`config.mk`:
```
export PLATFORM = ihp-sg13g2
export DESIGN_NAME = wb_arbiter_flat
export DESIGN_NICKNAME = d
export VERILOG_FILES = /design/src/rtl/wb_pkg.sv /design/src/rtl/wb_arbiter_if.sv /design/src/rtl/wb_fifo.sv /design/src/rtl/wb_arbiter.sv /design/src/flat_wrapper.sv
export SDC_FILE = /design/constraint.sdc
export NUM_CORES = 1
export LEC_CHECK = 0
export BUFFER_PORTS_ARGS = -buffer_cell sg13g2_buf_2
export CAP_MARGIN = 20
export CORE_ASPECT_RATIO = 0.5
export CORE_MARGIN = 24
export CORE_UTILIZATION = 58
export DETAILED_ROUTE_END_ITERATION = 6
export PLACE_DENSITY_LB_ADDON = 0.05
export SLEW_MARGIN = 20
export SYNTH_ARGS = -nofsm -noshare
export SYNTH_HDL_FRONTEND = slang
export SYNTH_SLANG_ARGS = --single-unit
```
`constraint.sdc`:
```
create_clock -name clk -period 8.64 [get_ports clk]
set_input_delay 0.864 -clock clk [delete_from_list [all_inputs] [get_ports clk]]
set_output_delay 0.864 -clock clk [all_outputs]
set_load 0.01 [all_outputs]
```
`src/rtl/wb_pkg.sv`:
```
// rtl/wb_pkg.sv - shared types and constants for the register-file write-back arbiter
// Contents: XZR (hard-wired zero register index), wb_entry_t (queued load result),
// arb_state_t (arbiter FSM state).
package wb_pkg;

  localparam logic [4:0] XZR = 5'd31;

  typedef struct packed {
    logic        valid;
    logic [4:0]  wa;
    logic [63:0] wd;
  } wb_entry_t;

  typedef enum logic {
    NORMAL = 1'b0,
    DRAIN  = 1'b1
  } arb_state_t;

endpackage

```
`src/rtl/wb_arbiter_if.sv`:
```
// rtl/wb_arbiter_if.sv - producer/register-file/decode signal bundle for wb_arbiter
// Signals: ALU handshake (alu_valid/alu_ready/alu_wa/alu_wd), load handshake
// (ld_valid/ld_ready/ld_wa/ld_wd), write port (we3/wa3/wd3), decode lookup
// (ra1/ra2 -> pend1/pend2), FIFO occupancy (count).
// Optional macro WB_FWD_EN adds fwd1/fwd2 (youngest queued load data per read address).
// Modports: slave = arbiter side, master = producer/consumer side.
interface wb_arbiter_if #(
  parameter int DEPTH = 4
);
  localparam int CW = $clog2(DEPTH + 1);

  logic          alu_valid;
  logic          alu_ready;
  logic [4:0]    alu_wa;
  logic [63:0]   alu_wd;
  logic          ld_valid;
  logic          ld_ready;
  logic [4:0]    ld_wa;
  logic [63:0]   ld_wd;
  logic          we3;
  logic [4:0]    wa3;
  logic [63:0]   wd3;
  logic [4:0]    ra1;
  logic [4:0]    ra2;
  logic          pend1;
  logic          pend2;
  logic [CW-1:0] count;
`ifdef WB_FWD_EN
  logic [63:0]   fwd1;
  logic [63:0]   fwd2;
`endif

  modport slave (
    input  alu_valid, alu_wa, alu_wd, ld_valid, ld_wa, ld_wd, ra1, ra2,
    output alu_ready, ld_ready, we3, wa3, wd3, pend1, pend2, count
`ifdef WB_FWD_EN
    , output fwd1, fwd2
`endif
  );

  modport master (
    output alu_valid, alu_wa, alu_wd, ld_valid, ld_wa, ld_wd, ra1, ra2,
    input  alu_ready, ld_ready, we3, wa3, wd3, pend1, pend2, count
`ifdef WB_FWD_EN
    , input fwd1, fwd2
`endif
  );

endinterface

```
`src/rtl/wb_fifo.sv`:
```
// rtl/wb_fifo.sv - load-result circular buffer with kill-by-address and read-address match
// Ports: clk/reset; push_i/push_wa_i/push_wd_i enqueue; pop_i dequeue head_o;
// kill_i/kill_wa_i invalidate queued entries to a register; ra1_i/ra2_i -> pend1_o/pend2_o;
// count_o occupancy. Macro WB_FWD_EN adds fwd1_o/fwd2_o (youngest matching data).
module wb_fifo
  import wb_pkg::*;
#(
  parameter int DEPTH = 4,
  localparam int PW = $clog2(DEPTH),
  localparam int CW = $clog2(DEPTH + 1)
) (
  input  logic          clk,
  input  logic          reset,
  input  logic          push_i,
  input  logic [4:0]    push_wa_i,
  input  logic [63:0]   push_wd_i,
  input  logic          pop_i,
  input  logic          kill_i,
  input  logic [4:0]    kill_wa_i,
  input  logic [4:0]    ra1_i,
  input  logic [4:0]    ra2_i,
  output wb_entry_t     head_o,
  output logic [CW-1:0] count_o,
  output logic          pend1_o,
`ifdef WB_FWD_EN
  output logic [63:0]   fwd1_o,
  output logic [63:0]   fwd2_o,
`endif
  output logic          pend2_o
);

  wb_entry_t     mem_q [DEPTH];
  logic [PW-1:0] wr_q;
  logic [PW-1:0] rd_q;
  logic [CW-1:0] count_q;

  // valid is cleared on pop, so a set valid bit always means an occupied slot;
  // the match logic below can then ignore the pointers entirely.
  always_ff @(posedge clk or posedge reset) begin
    if (reset) begin
      wr_q    <= '0;
      rd_q    <= '0;
      count_q <= '0;
      for (int i = 0; i < DEPTH; i++) mem_q[i] <= '0;
    end else begin
      for (int i = 0; i < DEPTH; i++) begin
        if (kill_i && mem_q[i].wa == kill_wa_i) mem_q[i].valid <= 1'b0;
      end
      if (pop_i) begin
        mem_q[rd_q].valid <= 1'b0;
        rd_q              <= rd_q + PW'(1);
      end
      // The push slot is never occupied (no push when full), so it may override the above.
      if (push_i) begin
        mem_q[wr_q] <= '{valid: 1'b1, wa: push_wa_i, wd: push_wd_i};
        wr_q        <= wr_q + PW'(1);
      end
      count_q <= count_q + CW'(push_i) - CW'(pop_i);
    end
  end

  assign head_o  = mem_q[rd_q];
  assign count_o = count_q;

  always_comb begin
    pend1_o = 1'b0;
    pend2_o = 1'b0;
    for (int i = 0; i < DEPTH; i++) begin
      if (mem_q[i].valid && mem_q[i].wa == ra1_i && ra1_i != XZR) pend1_o = 1'b1;
      if (mem_q[i].valid && mem_q[i].wa == ra2_i && ra2_i != XZR) pend2_o = 1'b1;
    end
  end

`ifdef WB_FWD_EN
  logic [PW-1:0] age_idx;

  // Walk oldest to youngest so the last match wins.
  always_comb begin
    fwd1_o  = '0;
    fwd2_o  = '0;
    age_idx = rd_q;
    for (int i = 0; i < DEPTH; i++) begin
      age_idx = rd_q + PW'(i);
      if (mem_q[age_idx].valid && mem_q[age_idx].wa == ra1_i && ra1_i != XZR)
        fwd1_o = mem_q[age_idx].wd;
      if (mem_q[age_idx].valid && mem_q[age_idx].wa == ra2_i && ra2_i != XZR)
        fwd2_o = mem_q[age_idx].wd;
    end
  end
`endif

endmodule

```
`src/rtl/wb_arbiter.sv`:
```
// rtl/wb_arbiter.sv - merges ALU and queued load results onto the register-file write port
// Ports: clk, reset (async, active-high), wb (wb_arbiter_if.slave: ALU/load handshakes,
// we3/wa3/wd3 write port, ra1/ra2 -> pend1/pend2, count).
// Parameters: DEPTH (load FIFO entries, power of two >= 2), STARVE_LIMIT (ALU wins
// against a waiting load before one forced drain cycle).
// Macro WB_FWD_EN adds fwd1/fwd2 forwarding outputs.
module wb_arbiter
  import wb_pkg::*;
#(
  parameter int DEPTH        = 4,
  parameter int STARVE_LIMIT = 3
) (
  input logic           clk,
  input logic           reset,
  wb_arbiter_if.slave   wb
);

  localparam int CW = $clog2(DEPTH + 1);
  localparam int SW = $clog2(STARVE_LIMIT + 1);

  arb_state_t    state_q, state_d;
  logic [SW-1:0] starve_q, starve_d;
  logic          we3_q, we3_d;
  logic [4:0]    wa3_q, wa3_d;
  logic [63:0]   wd3_q, wd3_d;

  wb_entry_t     head;
  logic [CW-1:0] count;
  logic          fifo_empty;
  logic          alu_take;
  logic          pop;
  logic          push;
  logic          kill;

  assign fifo_empty = (count == '0);
  assign alu_take   = wb.alu_valid && (state_q == NORMAL);
  assign pop        = !fifo_empty && ((state_q == DRAIN) || !wb.alu_valid);
  // XZR loads are acknowledged but dropped here.
  assign push       = wb.ld_valid && wb.ld_ready && (wb.ld_wa != XZR);
  // An accepted ALU result is younger than any queued load to the same register.
  assign kill       = alu_take && (wb.alu_wa != XZR);

  assign wb.alu_ready = (state_q == NORMAL);
  assign wb.ld_ready  = (count < CW'(DEPTH));
  assign wb.count     = count;
  assign wb.we3       = we3_q;
  assign wb.wa3       = wa3_q;
  assign wb.wd3       = wd3_q;

  wb_fifo #(.DEPTH(DEPTH)) u_fifo (
    .clk       (clk),
    .reset     (reset),
    .push_i    (push),
    .push_wa_i (wb.ld_wa),
    .push_wd_i (wb.ld_wd),
    .pop_i     (pop),
    .kill_i    (kill),
    .kill_wa_i (wb.alu_wa),
    .ra1_i     (wb.ra1),
    .ra2_i     (wb.ra2),
    .head_o    (head),
    .count_o   (count),
    .pend1_o   (wb.pend1),
`ifdef WB_FWD_EN
    .fwd1_o    (wb.fwd1),
    .fwd2_o    (wb.fwd2),
`endif
    .pend2_o   (wb.pend2)
  );

  always_comb begin
    we3_d    = 1'b0;
    wa3_d    = wa3_q;
    wd3_d    = wd3_q;
    starve_d = starve_q;
    state_d  = state_q;

    // wa3/wd3 only move on a real write; XZR and killed entries leave them alone.
    if (alu_take) begin
      if (wb.alu_wa != XZR) begin
        we3_d = 1'b1;
        wa3_d = wb.alu_wa;
        wd3_d = wb.alu_wd;
      end
    end else if (pop && head.valid) begin
      we3_d = 1'b1;
      wa3_d = head.wa;
      wd3_d = head.wd;
    end

    if (state_q == DRAIN) begin
      starve_d = '0;
      state_d  = NORMAL;
    end else if (pop) begin
      starve_d = '0;
    end else if (alu_take && !fifo_empty) begin
      starve_d = starve_q + SW'(1);
      if (starve_d == SW'(STARVE_LIMIT)) state_d = DRAIN;
    end
  end

  always_ff @(posedge clk or posedge reset) begin
    if (reset) begin
      state_q  <= NORMAL;
      starve_q <= '0;
      we3_q    <= 1'b0;
      wa3_q    <= XZR;
      wd3_q    <= '0;
    end else begin
      state_q  <= state_d;
      starve_q <= starve_d;
      we3_q    <= we3_d;
      wa3_q    <= wa3_d;
      wd3_q    <= wd3_d;
    end
  end

endmodule
```
`src/flat_wrapper.sv`:
```
// flat-port wrapper written by rule: the top's interface ports become plain ports
module wb_arbiter_flat import wb_pkg::*;
#(
  parameter int DEPTH        = 4,
  parameter int STARVE_LIMIT = 3
)
  (clk, reset, wb_alu_valid, wb_alu_wa, wb_alu_wd, wb_ld_valid, wb_ld_wa, wb_ld_wd, wb_ra1, wb_ra2, wb_alu_ready, wb_ld_ready, wb_we3, wb_wa3, wb_wd3, wb_pend1, wb_pend2, wb_count);
  wb_arbiter_if #(.DEPTH(DEPTH)) wb_i ();
  input logic clk;
  input logic reset;
  input wire logic [$bits(wb_i.alu_valid)-1:0] wb_alu_valid;
  input wire logic [$bits(wb_i.alu_wa)-1:0] wb_alu_wa;
  input wire logic [$bits(wb_i.alu_wd)-1:0] wb_alu_wd;
  input wire logic [$bits(wb_i.ld_valid)-1:0] wb_ld_valid;
  input wire logic [$bits(wb_i.ld_wa)-1:0] wb_ld_wa;
  input wire logic [$bits(wb_i.ld_wd)-1:0] wb_ld_wd;
  input wire logic [$bits(wb_i.ra1)-1:0] wb_ra1;
  input wire logic [$bits(wb_i.ra2)-1:0] wb_ra2;
  output wire logic [$bits(wb_i.alu_ready)-1:0] wb_alu_ready;
  output wire logic [$bits(wb_i.ld_ready)-1:0] wb_ld_ready;
  output wire logic [$bits(wb_i.we3)-1:0] wb_we3;
  output wire logic [$bits(wb_i.wa3)-1:0] wb_wa3;
  output wire logic [$bits(wb_i.wd3)-1:0] wb_wd3;
  output wire logic [$bits(wb_i.pend1)-1:0] wb_pend1;
  output wire logic [$bits(wb_i.pend2)-1:0] wb_pend2;
  output wire logic [$bits(wb_i.count)-1:0] wb_count;
  assign wb_i.alu_valid = wb_alu_valid;
  assign wb_i.alu_wa = wb_alu_wa;
  assign wb_i.alu_wd = wb_alu_wd;
  assign wb_i.ld_valid = wb_ld_valid;
  assign wb_i.ld_wa = wb_ld_wa;
  assign wb_i.ld_wd = wb_ld_wd;
  assign wb_i.ra1 = wb_ra1;
  assign wb_i.ra2 = wb_ra2;
  assign wb_alu_ready = wb_i.alu_ready;
  assign wb_ld_ready = wb_i.ld_ready;
  assign wb_we3 = wb_i.we3;
  assign wb_wa3 = wb_i.wa3;
  assign wb_wd3 = wb_i.wd3;
  assign wb_pend1 = wb_i.pend1;
  assign wb_pend2 = wb_i.pend2;
  assign wb_count = wb_i.count;
  wb_arbiter #(.DEPTH(DEPTH), .STARVE_LIMIT(STARVE_LIMIT)) u_core (.clk(clk), .reset(reset), .wb(wb_i));
endmodule
```
==> results of run 1 <==
## area by class of cell
| class | instances | share of cell area, % |
|---|---|---|
| multi-input combinational | 631 | 33.7 |
| timing repair buffer | 374 | 8.86 |
| inverter | 11 | 0.170 |
| clock buffer | 57 | 7.32 |
| sequential | 360 | 50.0 |
## kinds of logic after synthesis
kind of cell / Yosys count / synth area share (%)
AND/OR/NAND/NOR: 58 / 1.88
XOR/XNOR: 65 / 3.05
buffers and inverters: 115 / 4.53
multiplexers: 480 / 32.7
AO/OA/AOI/OAI: 28 / 0.861
flip-flops: 360 / 57.0
## Yosys cell counts, types with 2 or more instances
master	number
a21oi_1	8
a22oi_1	7
and2_1	14
and4_1	3
buf_1	46
buf_16	7
buf_2	19
buf_4	26
buf_8	6
dfrbpq_1	360
inv_1	11
mux2_1	410
mux4_1	70
nand2_1	4
nand2b_1	4
nand3_1	7
nand3b_1	4
nor2_1	3
nor3_1	2
nor4_1	12
o21ai_1	13
xnor2_1	24
xor2_1	41
## metal layers
metal / vias up / part of all wire, % / wire length, um
Metal1: 5041 / - / -
Metal3: 63 / 42 / 23500
Metal4: 0 / 0.91 / 502
Metal5: - / 0 / 0
Metal2: 4585 / 57 / 31300
## registers in the layout (all words and copies together) (netlist names)
register               cells
u_core.u_fifo.rd_q         2
u_core.u_fifo.wr_q         2
u_core.u_fifo.count_o      3
u_core.state_q             1
u_core.wb.wd3             64
u_core.u_fifo.mem_q      280
u_core.wb.wa3              5
u_core.wb.we3              1
u_core.starve_q            2
## worst reg2reg max path: stages, from the launching register on
cell	delay, ps
dfrbpq_1	180
buf_1	280
buf_1	290
buf_1	340
buf_1	320
buf_1	340
mux4_1	330
mux2_1	120
mux2_1	110
## stage by stage
stage,instances,hold slack (ps),utilization [%]
6_report,1433,298,68.1
5_1_grt,1433,321,68.1
4_1_cts,1433,302,68.1
3_5_place_dp,1376,295,63.1
3_3_place_gp,1376,284,63.1
2_1_floorplan,1106,261,-
## worst paths after layout
path / to / cells after the start / slack, ps
setup / recovery: u_core.u_fifo.mem_q[97] / 10 / 5910
hold / removal: u_core.starve_q[0] / 1 / 300
setup reg to reg: u_core.wb.wd3[11] / 8 / 6210
hold reg to reg: u_core.starve_q[0] / 1 / 300
max in group asynchronous: u_core.u_fifo.mem_q[116] / 7 / 6520
min in group asynchronous: u_core.u_fifo.mem_q[213] / 2 / 900
## where the power goes
group	switching [W]	total [W]	internal [W]
clock	0.000488	0.00145	0.000959
combinational	0.000656	0.00185	0.00119
sequential	0.000335	0.00374	0.00340
==> results.json, run 1 <==
{
  "die_area_mm2": 0.0792,
  "ir_drop_uv": 2020,
  "critPathBufInv": 6,
  "netlist_area_mm2": 0.0309,
  "yosysSeqAreaShare_pct": 57.0,
  "busiest_layer": "Metal2",
  "remaining_drc_errors": 0,
  "cts_max_path_buffers": 3,
  "period_share_pct": 31.6,
  "layout_setup_ws_ps": 5910,
  "cp_top_family": "buffers and inverters",
  "antenna_found_initial": 0,
  "yosys.area.top_type_share_pct": 57.0,
  "ys_seq_elements": 360,
  "finClkSkew_ps": 8.30,
  "clock_latency_ps": 280,
  "post_synth.cell_area_avg_um2": 28.0,
  "max_stage_delay_ps": 290,
  "multiInputGateArea_mm2": 0.0119,
  "ys_types": 28,
  "die_w_um": 375,
  "postCtsSetupBuffers": 0,
  "detail-route-antenna-nets": 0,
  "dp_slack_ps": 5640,
  "start_util_pct": 59.7,
  "cp_slowest_cell": "buf_1",
  "placed_area_mm2": 0.0327,
  "cts.sinks": 360,
  "io_buffers": 228,
  "critical_path_class": "in -> reg",
  "first_pass_iters": 4,
  "drv_slew": 0,
  "min_period_ps": 2730,
  "cts.hold.buffers_added": 0,
  "hold_class": "reg -> reg",
  "cts_tree": "done",
  "grt_use_metal4_pct": 0.0588,
  "yosysTopAreaCell": "dfrbpq_1",
  "finalWirelength_mm": 55.4,
  "fillCellCount": 2150,
  "worst_ep_required_time_ps": 8790,
  "fin_area_mm2": 0.0353,
  "syn_to_final_growth_pct": 14.1,
  "hold_viol": 0,
  "syn_nets": 1258,
  "cellPowerDensity_mw_per_mm2": 199,
  "grtUsagemetal2_pct": 22.5,
  "rsz0062_at_grt": "false",
  "crit_start": "wb_ld_wa[2]",
  "drv_fanout": 0,
  "finalPower_w": 0.00703,
  "leakagePower_nw": 1340,
  "tapCellCount": 0,
  "via_per_inst": 6.76,
  "relSlewSlack_pct": 81.1,
  "seq_area_mm2": 0.0176,
  "drive_above_1_share_pct": 20.0,
  "cts-root-buf": "buf_16",
  "setup.worst_path.start_class": "primary input",
  "r2r-start": "u_core.u_fifo.rd_q[1]",
  "gp_congestion": 0.508,
  "drt_iter0_drc": 458,
  "hpwl_mm": 42.1,
  "cts.clk_slew.worst_paths_ps": 20,
  "io_pins": 229,
  "grt_use_total_pct": 8.91,
  "cts_buffers": 54,
  "n_antenna_cell": 0,
  "cp_max_fo": 8,
  "layout_common_cells": "410 x mux2_1, 360 x dfrbpq_1, 228 x buf_2",
  "grt_max_degree": 9,
  "rows": 42,
  "fin_setup_tns_ps": 0,
  "vias": 9689,
  "hold_path_startpoint": "u_core.state_q",
  "status": "finished, final reports clean",
  "worst_pin_slew_ps": 475,
  "use_metal3_pct": 14.0,
  "final_nets": 1584,
  "final_common_cell": "mux2_1",
  "maxCapViolations": 0,
  "wl_per_cell_um": 38.6,
  "grt_pass1_wl_mm": 83.9,
  "syn-instance-count": 1106,
  "ctsResizeCount": 0,
  "arrival_ps": 2880,
  "setup_violations": 0,
  "die_height_um": 211,
  "grt_overflow": 0,
  "crit_top_cell": "buf_1",
  "crit_path_cell_trace": "buf_2 > and4_1 > a21oi_1 > buf_1 > nand3b_1 > buf_1 > buf_1 > buf_1 > buf_1 > mux2_1",
  "cts_htree_levels": 3,
  "cp-end-kind": "register",
  "yosys-top-cells-area": "dfrbpq_1 57%, mux2_1 24%, mux4_1 8.6%",
  "synth_ff_type": "dfrbpq_1",
  "grt_pass1_vias": 11100,
  "max_freq_mhz": 367,
  "yosys_warnings": 1,
  "coreArea_mm2": 0.0518
}
Note: power is estimated with default switching activity, not from simulation.
==> run 2, diff against run 1 <==
--- a/config.mk
+++ b/config.mk
@@ -9,7 +9,7 @@
 export CAP_MARGIN = 20
 export CORE_ASPECT_RATIO = 0.5
 export CORE_MARGIN = 24
-export CORE_UTILIZATION = 58
+export CORE_UTILIZATION = 52
 export DETAILED_ROUTE_END_ITERATION = 6
 export PLACE_DENSITY_LB_ADDON = 0.05
 export SLEW_MARGIN = 20
==> constraint.sdc (replaced) <==
create_clock -name clk -period 2.4 [get_ports clk]
set_input_delay 0.24 -clock clk [delete_from_list [all_inputs] [get_ports clk]]
set_output_delay 0.24 -clock clk [all_outputs]
set_load 0.01 [all_outputs]
==> results.json, run 2 (synthesis results as in run 1) <==
{
  "rsz0062_at_grt": "false",
  "coreArea_mm2": 0.0573,
  "die_height_um": 220,
  "regMostFlops": "u_core.u_fifo.mem_q",
  "setup_violations": 0,
  "hold_class": "in -> reg",
  "leakagePower_nw": 1660,
  "grt_pass1_wl_mm": 85.2,
  "grt_overflow": 0,
  "clock_latency_ps": 280,
  "cp-end-kind": "register",
  "tapCellCount": 0,
  "cts.clk_slew.worst_paths_ps": 30,
  "period_share_pct": 75.7,
  "largest_reg_flops": 280,
  "rows": 44,
  "worst_ep_required_time_ps": 2550,
  "layout_common_cells": "410 x mux2_1, 360 x dfrbpq_1, 254 x buf_2",
  "drv_slew": 0,
  "finalWirelength_mm": 56.8,
  "status": "finished, final reports clean",
  "crit_path_cell_trace": "nand2b_1 > a21oi_1 > buf_1 > nand3b_1 > buf_4 > buf_2 > mux2_1",
  "arrival_ps": 1970,
  "drv_fanout": 0,
  "drt_iter0_drc": 303,
  "fillCellCount": 2616,
  "worst_pin_slew_ps": 519,
  "wl_per_cell_um": 39.3,
  "io_pins": 229,
  "hold_ws_ps": 179,
  "cp_max_fo": 8,
  "n_antenna_cell": 0,
  "hpwl_mm": 43.6,
  "drive_above_1_share_pct": 22.2,
  "cellPowerDensity_mw_per_mm2": 714,
  "max_stage_delay_ps": 400,
  "cts-root-buf": "buf_16",
  "vias": 9622,
  "grt_use_total_pct": 8.38,
  "relSlewSlack_pct": 79.3,
  "io_buffers": 228,
  "maxCapViolations": 0,
  "grt_max_degree": 9,
  "first_pass_iters": 4,
  "syn_to_final_growth_pct": 14.8,
  "cts_buffers": 54,
  "cts_tree": "done",
  "final_nets": 1595,
  "cts.hold.buffers_added": 0,
  "die_w_um": 393,
  "grt_pass1_vias": 11100,
  "finClkSkew_ps": 8.55,
  "remaining_drc_errors": 0,
  "min_period_ps": 1820,
  "setup.worst_path.start_class": "register",
  "finish.utilization_pct": 61.9,
  "die_area_mm2": 0.0866,
  "fin_setup_tns_ps": 0,
  "max_freq_mhz": 551,
  "multiInputGateArea_mm2": 0.0119,
  "start_util_pct": 54.0,
  "critical_path_class": "reg -> reg",
  "cts.sinks": 360,
  "postCtsSetupBuffers": 0,
  "hold_viol": 0,
  "cp_slowest_cell": "nand3b_1",
  "cts_htree_levels": 3,
  "via_per_inst": 6.66,
  "detail-route-antenna-nets": 0,
  "cts_max_path_buffers": 3,
  "seq_area_mm2": 0.0176,
  "ctsResizeCount": 0,
  "ir_drop_uv": 12100,
  "gp_congestion": 0.512,
  "antenna_found_initial": 0,
  "final_common_cell": "mux2_1"
}
[run 2: changes by cell type in the layout (fill, tap and decap cells not counted), sizes merged]
cell,delta
buf,+11
[run 2: worst paths after layout]
check | start | to | slack, ps | cells after the start
setup / recovery | u_core.u_fifo.count_o[2] | u_core.u_fifo.mem_q[85] | 580 | 7
hold / removal | wb_ld_wd[26] | u_core.u_fifo.mem_q[236] | 180 | 2
setup reg to reg | u_core.u_fifo.count_o[2] | u_core.u_fifo.mem_q[85] | 580 | 7
hold reg to reg | u_core.starve_q[1] | u_core.state_q | 310 | 2
max in group asynchronous | reset | u_core.u_fifo.mem_q[232] | 1410 | 5
min in group asynchronous | reset | u_core.u_fifo.mem_q[214] | 370 | 3
[run 2: metal layers]
layer / vias up / wire [um] / track usage [%]
Metal1: 5047 / - / -
Metal2: 4524 / 31700 / 20.7
Metal3: 51 / 24700 / 13.5
Metal4: 0 / 392 / 0.0393
Metal5: - / 0 / 0
[run 2: area by class of cell]
type	count	share of cell area, %
Clock buffer	57	7.28
Inverter	11	0.184
Multi-Input combinational cell	631	33.5
Sequential cell	360	49.7
Timing Repair Buffer	385	9.37
[run 2: worst max-delay path, delay by kind of cell (launching register included)]
| family | cells | cell delay (ps) |
|---|---|---|
| compound gates | 1 | 150 |
| buf+inv | 3 | 590 |
| flops | 1 | 280 |
| mux | 1 | 160 |
| simple gates | 2 | 520 |
[run 2: per-stage QoR]
| step | power [W] | cell area, um2 | setup WS, ps | std cells |
|---|---|---|---|---|
| finish | 0.0254 | 35500 | 584 | 1444 |
| global route | 0.0264 | 35500 | 490 | 1444 |
| CTS | 0.0256 | 35500 | 587 | 1444 |
| detailed placement | 0.0203 | 32900 | 582 | 1387 |
| global placement | 0.0202 | 32900 | 582 | 1387 |
| floorplan | 0.0186 | 30900 | 392 | 1106 |
[run 2: report_power, final]
group	switching, W	internal, W	total [W]
logic	0.00236	0.00433	0.00669
clock network	0.00174	0.00345	0.00519
registers	0.00123	0.0122	0.0135
==> run 3, diff against run 2 <==
--- a/config.mk
+++ b/config.mk
@@ -9,7 +9,7 @@
 export CAP_MARGIN = 20
 export CORE_ASPECT_RATIO = 0.5
 export CORE_MARGIN = 24
-export CORE_UTILIZATION = 52
+export CORE_UTILIZATION = 58
 export DETAILED_ROUTE_END_ITERATION = 6
 export PLACE_DENSITY_LB_ADDON = 0.05
 export SLEW_MARGIN = 20
==> constraint.sdc (replaced) <==
create_clock -name clk -period 1.9 [get_ports clk]
set_input_delay 0.19 -clock clk [delete_from_list [all_inputs] [get_ports clk]]
set_output_delay 0.19 -clock clk [all_outputs]
set_load 0.01 [all_outputs]
==> results.json, run 3 (synthesis results as in run 1) <==
{
  "die_w_um": 375,
  "n_antenna_cell": 0,
  "clock_latency_ps": 280,
  "final_nets": 1619,
  "via_per_inst": 6.78,
  "io_pins": 229,
  "cp-end-kind": "register",
  "critPathBufInv": 2,
  "cts_max_path_buffers": 3,
  "cp_top_family": "buffers and inverters",
  "crit_top_cell": "buf_1",
  "grt_overflow": 0,
  "final_common_cell": "mux2_1",
  "p_seq_share_pct": 53.0,
  "cp_slowest_cell": "buf_1",
  "status": "finished, final reports clean",
  "rows": 42,
  "postCtsSetupBuffers": 0,
  "cts.hold.buffers_added": 0,
  "cts.sinks": 360,
  "antenna_found_initial": 0,
  "fillCellCount": 2139,
  "max_stage_delay_ps": 270,
  "syn_to_final_growth_pct": 15.2,
  "min_period_ps": 1600,
  "tapCellCount": 0,
  "layout_common_cells": "410 x mux2_1, 360 x dfrbpq_1, 251 x buf_2",
  "drv_fanout": 0,
  "worst_ep_required_time_ps": 2050,
  "finish.utilization_pct": 68.8,
  "hold_ws_ps": 125,
  "hold_viol": 0,
  "crit_path_cell_trace": "nand2b_1 > a21oi_1 > nand3b_1 > buf_1 > buf_1 > mux2_1",
  "leakagePower_nw": 1320,
  "setup_violations": 0,
  "start_util_pct": 59.7,
  "sw_frac_of_total_pct": 21.3,
  "critical_path_class": "reg -> reg",
  "wl_per_cell_um": 39.0,
  "cts_htree_levels": 3,
  "worst_pin_slew_ps": 360,
  "largest_reg_flops": 280,
  "period_share_pct": 84.1,
  "pwr-share-clk_pct": 20.5,
  "cts-root-buf": "buf_16",
  "first_pass_iters": 4,
  "coreArea_mm2": 0.0518,
  "remaining_drc_errors": 0,
  "finalWirelength_mm": 57.3,
  "grt_use_total_pct": 9.27,
  "cellPowerDensity_mw_per_mm2": 902,
  "drv_slew": 0,
  "relSlewSlack_pct": 85.7,
  "ctsResizeCount": 0,
  "die_height_um": 211,
  "drive_above_1_share_pct": 21.4,
  "vias": 9955,
  "drt_iter0_drc": 338,
  "gp_congestion": 0.515,
  "setup.worst_path.start_class": "register",
  "comb_power_share_pct": 26.6,
  "cp_max_fo": 8,
  "grt_pass1_vias": 11300,
  "seq_area_mm2": 0.0176,
  "hpwl_mm": 44.1,
  "finClkSkew_ps": 7.61,
  "max_freq_mhz": 626,
  "maxCapViolations": 0,
  "grt_pass1_wl_mm": 86.8,
  "p_sw_w": 0.00683,
  "regMostFlops": "u_core.u_fifo.mem_q",
  "cts.clk_slew.worst_paths_ps": 30,
  "cts_buffers": 54,
  "rsz0062_at_grt": "false",
  "fin_setup_tns_ps": 0,
  "io_buffers": 228,
  "multiInputGateArea_mm2": 0.0119,
  "die_area_mm2": 0.0792,
  "arrival_ps": 1750,
  "detail-route-antenna-nets": 0,
  "cts_tree": "done",
  "ir_drop_uv": 12600,
  "grt_max_degree": 9,
  "hold_class": "in -> reg",
  "internal_power_w": 0.0253
}
## run 3: layout make-up
class | instances | area share (%)
repair buffers | 409 | 9.69
clock buffers | 57 | 7.25
inverters | 11 | 0.204
flip-flops and latches | 360 | 49.5
multi-input cells | 631 | 33.4
## run 3: worst reg2reg max path: cells and delay by family (launching register included)
family | cells | stage delay, ps
compound gates | 1 | 220
buf+inv | 2 | 490
flops | 1 | 230
mux | 1 | 170
simple gates | 2 | 370
## run 3: metal layers
| metal | GRT usage [%] | vias to the layer above | wire length [um] |
|---|---|---|---|
| Metal5 | 0 | - | 1 |
| Metal2 | 23.1 | 4731 | 31700 |
| Metal3 | 14.8 | 105 | 24600 |
| Metal1 | - | 5117 | - |
| Metal4 | 0.0642 | 2 | 1000 |
## run 3: final timing paths
check | from | endpoint | slack (ps) | cells past startpoint
worst max-delay path | u_core.u_fifo.count_o[2] | u_core.u_fifo.mem_q[77] | 300 | 6
worst min-delay path | wb_alu_valid | u_core.starve_q[0] | 120 | 3
worst max register to register | u_core.u_fifo.count_o[2] | u_core.u_fifo.mem_q[77] | 300 | 6
worst min register to register | u_core.state_q | u_core.starve_q[0] | 300 | 1
max in group asynchronous | reset | u_core.u_fifo.mem_q[195] | 1040 | 5
min in group asynchronous | reset | u_core.u_fifo.mem_q[15] | 150 | 2
## run 3: power by group through the flow
stage | registers (W) | clock network, W | logic, W
6_report | 0.0170 | 0.00658 | 0.00854
5_1_grt | 0.0174 | 0.00692 | 0.00919
4_1_cts | 0.0171 | 0.00663 | 0.00865
3_5_place_dp | 0.0171 | 0 | 0.00859
3_3_place_gp | 0.0170 | 0 | 0.00843
2_1_floorplan | 0.0165 | 0 | 0.00699
## run 3: stage by stage
stage,total power [W],cells,cell area (um2),setup slack (ps)
floorplan,0.0235,1106,30900,713
global placement,0.0254,1411,33100,312
detailed placement,0.0257,1411,33100,245
CTS,0.0324,1468,35600,275
global route,0.0335,1468,35600,161
finish,0.0322,1468,35600,302
